===== src/rtl/ctrl_seq.sv =====
// ctrl_seq: multi-cycle control sequencer (IF/ID/EX/MEM/WB/HALT) that drives datapath enables and the next PC.
// Latency: 3 cycles IF-to-IF for a branch, 4 for R-type, I-ALU, jal and store, 5 for a load.
// No backpressure: the sequencer advances on every edge, and HALT is left only through rst.
// Ports: clk, rst (async, active-high); ins, zero, PCp4, branch, jTarget (in);
//        PCin, RegWrite, ALUSrc, Mem2Reg, MemRead, MemWrite, op, state, halt, retired (out).
module ctrl_seq #(
  parameter logic [31:0] ENTRY = 32'h28
) (
  input  logic        clk,
  input  logic        rst,
  input  logic [31:0] ins,
  input  logic        zero,
  input  logic [31:0] PCp4,
  input  logic [31:0] branch,
  input  logic [31:0] jTarget,
  output logic [31:0] PCin,
  output logic        RegWrite,
  output logic        ALUSrc,
  output logic        Mem2Reg,
  output logic        MemRead,
  output logic        MemWrite,
  output logic [2:0]  op,
  output logic [2:0]  state,
  output logic        halt,
  output logic [15:0] retired
);

  localparam logic [2:0] S_IF   = 3'd0;
  localparam logic [2:0] S_ID   = 3'd1;
  localparam logic [2:0] S_EX   = 3'd2;
  localparam logic [2:0] S_MEM  = 3'd3;
  localparam logic [2:0] S_WB   = 3'd4;
  localparam logic [2:0] S_HALT = 3'd5;

  localparam logic [6:0] OPC_R   = 7'h33;
  localparam logic [6:0] OPC_I   = 7'h13;
  localparam logic [6:0] OPC_LD  = 7'h03;
  localparam logic [6:0] OPC_ST  = 7'h23;
  localparam logic [6:0] OPC_BR  = 7'h63;
  localparam logic [6:0] OPC_JAL = 7'h6F;

  localparam logic [2:0] OP_AND = 3'b000;
  localparam logic [2:0] OP_OR  = 3'b001;
  localparam logic [2:0] OP_ADD = 3'b010;
  localparam logic [2:0] OP_SUB = 3'b110;

  logic [2:0]  state_q, state_d;
  logic [6:0]  opc_q;
  logic [2:0]  f3_q;
  logic [31:0] pc_q;
  logic [15:0] retired_q;
  logic        alusrc_q, m2r_q;
  logic [2:0]  op_q;

  // Decode of the live instruction, only consumed on the ID->EX edge.
  logic [6:0]  opc_live;
  logic        opc_valid;
  logic        alusrc_d, m2r_d;
  logic [2:0]  op_d;
  logic        enter_if, id_to_ex;
  logic [31:0] next_pc;

  // Instruction fields this block never looks at (registers, immediates).
  logic unused_ins;
  assign unused_ins = ^{ins[31], ins[29:15], ins[11:7]};

  assign opc_live  = ins[6:0];
  assign opc_valid = (opc_live == OPC_R)  || (opc_live == OPC_I)  || (opc_live == OPC_LD) ||
                     (opc_live == OPC_ST) || (opc_live == OPC_BR) || (opc_live == OPC_JAL);

  always_comb begin
    alusrc_d = (opc_live != OPC_R) && (opc_live != OPC_BR);
    m2r_d    = (opc_live == OPC_LD);
    op_d     = OP_ADD;
    if (opc_live == OPC_BR) begin
      op_d = OP_SUB;
    end else if (opc_live == OPC_R) begin
      case (ins[14:12])
        3'b000:  op_d = ins[30] ? OP_SUB : OP_ADD;
        3'b111:  op_d = OP_AND;
        3'b110:  op_d = OP_OR;
        default: op_d = OP_ADD;
      endcase
    end
  end

  // State register.
  always_ff @(posedge clk or posedge rst) begin
    if (rst) state_q <= S_IF;
    else     state_q <= state_d;
  end

  // Next-state logic. EX and MEM steer on the opcode latched in ID.
  always_comb begin
    state_d = S_HALT;
    case (state_q)
      S_IF:   state_d = S_ID;
      S_ID:   state_d = opc_valid ? S_EX : S_HALT;
      S_EX: begin
        if ((opc_q == OPC_LD) || (opc_q == OPC_ST)) state_d = S_MEM;
        else if (opc_q == OPC_BR)                   state_d = S_IF;
        else                                        state_d = S_WB;
      end
      S_MEM:  state_d = (opc_q == OPC_LD) ? S_WB : S_IF;
      S_WB:   state_d = S_IF;
      S_HALT: state_d = S_HALT;
      default: state_d = S_HALT;
    endcase
  end

  // Output logic. Enables are pure decodes of state, so rst clears them at once.
  always_comb begin
    RegWrite = 1'b0;
    MemRead  = 1'b0;
    MemWrite = 1'b0;
    halt     = 1'b0;
    case (state_q)
      S_MEM: begin
        MemRead  = (opc_q == OPC_LD);
        MemWrite = (opc_q == OPC_ST);
      end
      S_WB:   RegWrite = (opc_q != OPC_ST) && (opc_q != OPC_BR);
      S_HALT: halt = 1'b1;
      default: ;
    endcase
  end

  assign state   = state_q;
  assign PCin    = pc_q;
  assign retired = retired_q;
  assign ALUSrc  = alusrc_q;
  assign Mem2Reg = m2r_q;
  assign op      = op_q;

  // Retirement happens only when a real instruction completes back into IF.
  assign enter_if = (state_d == S_IF) &&
                    ((state_q == S_EX) || (state_q == S_MEM) || (state_q == S_WB));
  assign id_to_ex = (state_q == S_ID) && (state_d == S_EX);

  // zero is sampled live on the EX->IF edge, which is where a branch retires.
  always_comb begin
    next_pc = PCp4;
    if (opc_q == OPC_JAL)                                 next_pc = jTarget;
    else if ((opc_q == OPC_BR) && (f3_q == 3'b000) && zero) next_pc = branch;
  end

  always_ff @(posedge clk or posedge rst) begin
    if (rst) begin
      opc_q     <= 7'h00;
      f3_q      <= 3'b000;
      pc_q      <= ENTRY;
      retired_q <= 16'h0000;
      alusrc_q  <= 1'b0;
      m2r_q     <= 1'b0;
      op_q      <= OP_ADD;
    end else begin
      if (state_q == S_ID) begin
        opc_q <= opc_live;
        f3_q  <= ins[14:12];
      end
      if (id_to_ex) begin
        alusrc_q <= alusrc_d;
        m2r_q    <= m2r_d;
        op_q     <= op_d;
      end else if (enter_if) begin
        alusrc_q <= 1'b0;
        m2r_q    <= 1'b0;
        op_q     <= OP_ADD;
      end
      if (enter_if) begin
        pc_q      <= next_pc;
        retired_q <= retired_q + 16'd1;
      end
    end
  end

endmodule


===== config.mk =====
export PLATFORM = asap7
export DESIGN_NAME = ctrl_seq
export DESIGN_NICKNAME = d
export VERILOG_FILES = /design/src/rtl/ctrl_seq.sv
export SDC_FILE = /design/constraint.sdc
export NUM_CORES = 1
export LEC_CHECK = 0
export BUFFER_PORTS_ARGS = -buffer_cell BUFx2_ASAP7_75t_R
export CAP_MARGIN = 15
export CORE_MARGIN = 0.75
export CORE_UTILIZATION = 51
export CORNER = BC
export DETAILED_ROUTE_END_ITERATION = 16
export GPL_ROUTABILITY_DRIVEN = 0
export PLACE_DENSITY = 0.88
export SYNTH_ARGS = -nofsm -noshare
export SYNTH_HDL_FRONTEND = slang
export SYNTH_SLANG_ARGS = --single-unit

===== constraint.sdc =====
# times in ps, capacitances in fF
create_clock -name clk -period 304 [get_ports clk]
set_input_delay 30.4 -clock clk [delete_from_list [all_inputs] [get_ports clk]]
set_output_delay 30.4 -clock clk [all_outputs]
set_load 3 [all_outputs]

# Word-level counts from Yosys, hierarchy flattened

Index checks and enable logic that the tools add are counted.

Bits in writable memories: 0
Flip-flop bits (word level): 66
Memories: 0
Bits in read-only memories: 0
Bits in latches: 0
Output and inout bits: 60
Bits of input ports: 131

Muxes and demuxes: 20
Equal/unequal tests: 22
Divide/modulo/power cells: 0
Order comparisons: 0
Shift operators: 0
Bitwise logic cells: 0
Add/sub/neg operators: 1
$mul: 0
Reduce and logical (&&, ||, !) cells: 19

Operator list:

| operator                                             | number |
|---|---|
| two-way mux 32 bit                                   | 2 |
| equality test 7 bit (second input constant)          | 4 |
| two-way mux 3 bit                                    | 9 |
| equality test 7 x 6 -> 1 bit (second input constant) | 3 |
| adder 16 x 1 -> 16 bit (second input constant)       | 1 |
| case mux 3 bit (5 select lines)                      | 1 |
| equality test 7 x 2 -> 1 bit (second input constant) | 2 |
| != test 7 x 6 -> 1 bit (second input constant)       | 2 |
| != test 7 bit (second input constant)                | 2 |
| equality test 3 bit (second input constant)          | 4 |
| logical NOT 3 bit                                    | 4 |
| equality test 3 x 2 -> 1 bit (second input constant) | 3 |
| case mux 3 bit (3 select lines)                      | 1 |
| logical OR 1 bit                                     | 8 |
| equality test 7 x 5 -> 1 bit (second input constant) | 1 |
| two-way mux 1 bit                                    | 7 |
| logical AND 1 bit                                    | 6 |
| equality test 3 x 1 -> 1 bit (second input constant) | 1 |
| nonzero test 2 bit                                   | 1 |

# Longest topological paths before layout

Gate-level depths: netlist of the first run.

Depth after elaboration: 12
Depth in mapped cells: 10
Mapped depth without buffers: 6

# Least setup slack after synthesis of the first run

Ideal clock, no wire load.

Kind: register to register
Start point: register retired_q[2] (netlist: retired[2])
End point: register retired_q[15] (netlist: retired[15])
Stages on the path, launching flop included: 7
Path slack: 54.5 ps
Library setup time: 15.4 ps
Arrival: 234.1 ps
Data required time: 288.6 ps
Clock period less this slack: 249.5 ps
Cells stage by stage: DFFASRHQNx1 -> OR4x2 -> OR4x1 -> OR5x1 -> OR4x1 -> OR5x1 -> XNOR2x1

Word-level cells in the longest chain between the ends: 1

Ends and longest elaborated chain:

| element                | line | text |
|---|---|---|
| from (decl)            | 51   | `logic [15:0] retired_q;` |
| from (signal assigned) | 172  | `retired_q <= retired_q + 16'd1;` |
| adder 16 x 1 -> 16 bit | 172  |  |

Every way passes these cells.
A chain may end at the register's enable or synchronous reset.

# Worst setup path in the final report of the first run

Same ends and word-level chain as after synthesis.

==> results.tsv, run 1 <==
stage	metric	value	unit
clock_tree	post_cts_resized	0	
clock_tree	clk_pin_slew	18	ps
route	detail_route.wl_per_cell	1.78	um
synthesis	syn_inst	483	
synthesis	yosysUniqueCellTypes	30	
global_route	grt_pass1_wl	2330	um
setup_path	crit_type	register to register	
setup_path	worstSetupStartpointType	register	
sta	setup_viol	0	
power_and_ir_drop	seqPwrFrac	31.9	%
finish	most-common-layout-cells	176 x BUFx2, 70 x INVx1, 70 x AO21x1	
route	dr.first_iter.drc_count	130	
floorplanning	start_util	52.5	%
route	top_layer_used	M5	
sta	layout_setup_ws	39.1	ps
floorplanning	die_h	12.6	um
status	status	finished clean	
finish	insertedDiodeCount	0	
sta	finalCritPeriodShare	87.1	%
route	antenna_left	0	
route	routed_wl	1420	um
clock_tree	cts.sinks	66	
power_and_ir_drop	p_total	0.00185	W
sta	min_period	265	ps
sta	slew_viol_final	0	
route	drt_pass1_iterations	4	
clock_tree	clkLatencyLatePin	46	ps
floorplanning	core-area	120	um2
synthesis	syn-cell-area	62.8	um2
global_route	grt.total_usage	10.9	%
power_and_ir_drop	power_density	22800	nW/um2
setup_path	crit_required	338	ps
global_route	grt-ovfl-total	0	
sta	skew	3.26	ps
synthesis	ys_seq_area_share	39.9	%
power_and_ir_drop	switchingPower	0.000827	W
clock_tree	cts_buffer_depth	2	
synthesis	postSynthAreaPerCell	0.130	um2
synthesis	ys_ff_latch	66	
floorplanning	rows	40	
route	wl_m4	174	um
hold_path	hp-class	primary input to register	
finish	finalNonFillerCells	798	
clock_tree	cts-htree-levels	3	
finish	final_nets	844	
global_route	grt_max_degree	48	
floorplanning	io_pins	191	
floorplanning	die_area	159	um2
power_and_ir_drop	p_leak	37.7	nW
place	dpl_worst_slack	41.9	ps
setup_path	critPathMaxFanout	4	
finish	drive_gt1_share	38.6	%
route	wl_m3	697	um
clock_tree	cts_tree	done	
route	viasPerCell	6.66	
place	dp_hpwl	1110	um
sta	worstMarginPinSlew	161	ps
setup_path	cp-end-kind	register	
sta	fin_tns_setup	0	ps
flow_run	max_cap_violations	0	
sta	final-hold-violation-count	0	
clock_tree	numCtsBuffers	9	
power_and_ir_drop	p_clk_share	13.3	%
place	dp.cells	775	
setup_path	crit_arrival	298	ps
finish	synthToLayoutAreaGrowth	29.4	%
floorplanning	dieWidth	12.6	um
route	drc_errors	0	
route	wl_m2	494	um
place	port_buffers	169	
sta	rsz0062_at_grt	false	
synthesis	yosys_warnings	1	
route	vias	5318	
power_and_ir_drop	p_int	0.00102	W
power_and_ir_drop	vdd.ir_drop.worst	10800	uV
global_route	grt_pass1_vias	5027	
clock_tree	cts_root_buffer	BUFx4	
sta	maxSlewHeadroom	49.8	%
finish	layout_commonest_cell	BUFx2	
power_and_ir_drop	sw_frac_of_total	44.7	%
power_and_ir_drop	p_comb_share	54.7	%
sta	fmax	3780	MHz
==> power by group through the flow <==
stage / Sequential, W / Combinational [W] / Clock [W]
2_1_floorplan: 0.000575 / 0.000823 / 0
3_3_place_gp: 0.000592 / 0.000997 / 0
3_5_place_dp: 0.000598 / 0.00101 / 0
4_1_cts: 0.000590 / 0.00101 / 0.000249
5_1_grt: 0.000599 / 0.00106 / 0.000258
6_report: 0.000590 / 0.00101 / 0.000247
==> logic make-up (layout without fill, tap and decap cells) <==
| family | count (synthesis) | in the layout | share of synthesized area [%] |
|---|---|---|---|
| buffers and inverters | 106 | 276 | 9.01 |
| other | 1 | 66 | 0.0697 |
| XOR/XNOR | 17 | 17 | 4.41 |
| flip-flops | 66 | 66 | 39.9 |
| AND/OR/NAND/NOR | 105 | 105 | 15.8 |
| AO/OA/AOI/OAI | 188 | 188 | 30.8 |
==> what timing repair did <==
item / in CTS / in global routing
hold endpoints to repair: 7 / 0
hold buffers: 7 / 0
setup buffers: 0 / 0
==> area by class of cell <==
type | count | area [um2]
tie | 66 | 2.89
clock inverter | 5 | 0.437
clock buffer | 11 | 1.33
fill | 616 | 38.3
multi-input combinational | 310 | 32.1
inverter | 73 | 3.27
timing repair buffer | 187 | 13.9
sequential | 66 | 25.0
tap | 80 | 2.33
==> registers in the layout (all words and copies together) (netlist names) <==
name	count
Mem2Reg	1
state	3
opc_q	7
retired	16
op	3
f3_q	3
ALUSrc	1
PCin	32
==> per-layer routing <==
layer | up-vias | global-route usage (%)
M1 | 2009 | -
M2 | 2793 | 25.2
M3 | 430 | 21.8
M4 | 86 | 3.23
M5 | 0 | 3.42
M6 | 0 | 0
M7 | - | 0
==> worst paths after layout <==
kind	endpoint	cells after the start	slack (ps)	startpoint
max	retired[15]	6	39	retired[2]
min	Mem2Reg	3	3	ins[4]
max reg2reg	retired[15]	6	39	retired[2]
min reg2reg	Mem2Reg	1	38	Mem2Reg
max in group asynchronous	PCin[12]	3	206	rst
min in group asynchronous	retired[8]	2	17	rst
==> through the flow <==
| stage | cell area [um2] | hold WS, ps | util [%] |
|---|---|---|---|
| final | 81.2 | 3.08 | 68.0 |
| after global routing | 81.2 | 1.68 | 68.0 |
| after CTS | 81.2 | 1.49 | 68.0 |
| after detailed placement | 79.0 | 38.1 | 66.0 |
| after global placement | 79.0 | 38.3 | 66.0 |
| after floorplan | 65.6 | 25.3 | - |
==> cell usage after synthesis <==
cell type    instances  area [um2]
OR5x1                8       0.933
AOI21x1             32        3.73
NOR2x1              40        3.50
OAI22x1              3       0.437
DFFASRHQNx1         66        25.0
AND4x1               6       0.612
OR4x1                6       0.612
AOI22x1              1       0.146
OR2x2                2       0.175
AND3x1              10       0.875
BUFx2               33        2.41
XNOR2x1              3       0.525
OR4x2                2       0.233
OR3x1                4       0.350
XOR2x2               1       0.160
XNOR2x2             13        2.08
INVx4                1      0.0875
OAI21x1             34        3.97
NAND2x1             18        1.57
AO32x1               1       0.117
AND5x1               3       0.350
AO22x1               1       0.131
INVx1               71        3.11
AND2x2               2       0.175
OR3x4                4       0.525
OA21x2              45        4.59
OA211x2              1       0.117
INVx2                1      0.0583
TIEHIx1              1      0.0437
AO21x1              70        6.12
==> worst max-delay path, cell delays in order, from the launching register on <==
cell and delay [ps]:
DFFASRHQNx1 53, OR4x2 40, OR4x1 36, OR5x1 41, OR4x1 33, OR5x1 38, XNOR2x1 10
Note: power is estimated with default switching activity, not from simulation.
==> run 2: changes to the inputs <==
--- a/config.mk
+++ b/config.mk
@@ -7,12 +7,14 @@
 export LEC_CHECK = 0
 export BUFFER_PORTS_ARGS = -buffer_cell BUFx2_ASAP7_75t_R
 export CAP_MARGIN = 15
+export CORE_ASPECT_RATIO = 0.6
 export CORE_MARGIN = 0.75
 export CORE_UTILIZATION = 51
 export CORNER = BC
 export DETAILED_ROUTE_END_ITERATION = 16
 export GPL_ROUTABILITY_DRIVEN = 0
 export PLACE_DENSITY = 0.88
+export REMOVE_ABC_BUFFERS = 1
 export SYNTH_ARGS = -nofsm -noshare
 export SYNTH_HDL_FRONTEND = slang
 export SYNTH_SLANG_ARGS = --single-unit
==> run 2 against run 1 <==
- via count up 2.6%
- die area up 0.70%
- first-iteration DRC count is 16% higher
- worst hold slack worse by 0.36 ps
- clock power is 3% higher
- non-clock buffer count up 1
- maximum frequency is 3.7% lower
- clock skew decreased by 0.093 ps
- critical path depth unchanged
- clock-buffer cell count is 2 higher
- largest cell class unchanged
==> results.tsv, run 2 (synthesized netlist as in run 1, its figures left out) <==
stage	metric	value	unit
route	viasPerCell	6.99	
route	wl_m3	657	um
setup_path	cp_top_family	simple AND/OR/NAND/NOR gates	
setup_path	worstSetupStartpointType	register	
setup_path	critPathMaxFanout	33	
power_and_ir_drop	p_total	0.00187	W
sta	rsz0062_at_grt	false	
finish	most-common-layout-cells	177 x BUFx2, 70 x INVx1, 70 x AO21x1	
route	dr.first_iter.drc_count	151	
clock_tree	cts_tree	done	
flow_run	max_cap_violations	0	
global_route	grt_pass1_vias	5135	
route	wl_m2	493	um
route	routed_wl	1480	um
finish	layout_commonest_cell	BUFx2	
clock_tree	postCtsSetupBuffers	0	
finish	design_area	81.0	um2
route	vias	5456	
setup_path	crit_required	274	ps
sta	setup_viol	0	
sta	slew_viol_final	0	
clock_tree	cts_buffer_depth	2	
global_route	grt_max_degree	43	
power_and_ir_drop	p_leak	38.0	nW
setup_path	reg2reg_from	retired[2]	
setup_path	cpPeakStageDelay	51	ps
setup_path	startpoint	opc_q[1]	
sta	worstMarginPinSlew	149	ps
power_and_ir_drop	vdd.ir_drop.worst	7180	uV
sta	fmax	3640	MHz
setup_path	cpMaxStageDelayCell	DFFASRHQNx1	
floorplanning	core-area	120	um2
hold_path	hp-class	primary input to register	
clock_tree	clk_pin_slew	17	ps
finish	insertedDiodeCount	0	
global_route	grt.total_usage	11.4	%
setup_path	crit_buf_inv	3	
floorplanning	start_util	52.4	%
place	dpl_worst_slack	44.5	ps
power_and_ir_drop	power_density	23100	nW/um2
finish	fillers	632	
finish	synthToLayoutAreaGrowth	29.0	%
clock_tree	cts-htree-levels	3	
setup_path	crit_type	register to output pin	
floorplanning	io_pins	191	
setup_path	crit_arrival	245	ps
finish	largest_reg_flops	32	
clock_tree	cts.sinks	66	
finish	drive_gt1_share	38.7	%
route	detail_route.wl_per_cell	1.90	um
sta	final-hold-violation-count	0	
route	drc_errors	0	
setup_path	cp-end-kind	output pin	
floorplanning	rows	31	
sta	layout_setup_ws	29.0	ps
setup_path	crit_chain	OR2x2 > OR4x1 > BUFx3 > INVx1 > AND4x1 > BUFx2	
clock_tree	cts_root_buffer	BUFx4	
place	dp_hpwl	1140	um
floorplanning	dieWidth	15.8	um
sta	whs	2.72	ps
finish	final_nets	845	
place	place_area	78.6	um2
route	wl_m4	260	um
status	status	finished clean	
sta	skew	3.17	ps
hold_path	min-delay-start	ins[12]	
sta	maxSlewHeadroom	53.4	%
global_route	grt_pass1_wl	2340	um
floorplanning	die_h	10.1	um
floorplanning	die_area	160	um2
route	antenna_left	0	
global_route	grt-ovfl-total	0	
clock_tree	numCtsBuffers	9	
sta	min_period	275	ps
place	port_buffers	169	
sta	finalCritPeriodShare	90.5	%
route	drt_pass1_iterations	4	
clock_tree	clkLatencyLatePin	47	ps
-- run 2: worst register-to-register path, stage by stage (launching register included) --
cell	delay, ps
DFFASRHQNx1	52
OR4x2	40
OR4x1	35
OR5x1	39
OR4x1	33
OR5x1	39
XNOR2x1	11
-- run 2: area by class of cell --
cell class / instances / area, um2 / area share, %
Multi-Input combinational cell: 310 / 32.1 / 39.6
Sequential cell: 66 / 25.0 / 30.9
Timing Repair Buffer: 188 / 14.1 / 17.4
Inverter: 73 / 3.27 / 4.03
Tie cell: 66 / 2.89 / 3.56
Tap cell: 62 / 1.81 / 2.23
Clock buffer: 13 / 1.57 / 1.94
Clock inverter: 3 / 0.248 / 0.306
-- run 2: repair_timing --
action / CTS / global route
hold endpoints to repair: 7 / 0
hold buffers: 7 / 0
gates resized for setup: 0 / 0
-- run 2: path summary, 6_finish.rpt --
kind	to	slack, ps	cells past startpoint
min in group asynchronous	Mem2Reg	13	2
max in group asynchronous	PCin[12]	212	3
worst min-delay path	op[0]	3	3
worst min register to register	Mem2Reg	38	1
worst max register to register	retired[15]	41	6
worst max-delay path	MemWrite	29	6
-- run 2: routing by layer --
layer / GRT usage, % / part of all wire (%) / vias up
M1: - / - / 2012
M2: 26.1 / 33 / 2834
M3: 21.2 / 44 / 518
M4: 5.95 / 18 / 92
M5: 3.02 / 4.8 / 0
M6: 0 / 0 / 0
M7: 0 / 0 / -
-- run 2: power by group --
group,switching (W),internal [W]
Combinational,0.000598,0.000426
Sequential,0.000110,0.000484
Clock,0.000122,0.000132
-- run 2: through the flow --
step | util [%] | instances | setup TNS (ps)
floorplan | - | 515 | -2850
global placement | 65.7 | 758 | 0
detailed placement | 65.7 | 758 | 0
CTS | 67.6 | 781 | 0
global route | 67.6 | 781 | 0
finish | 67.6 | 781 | 0
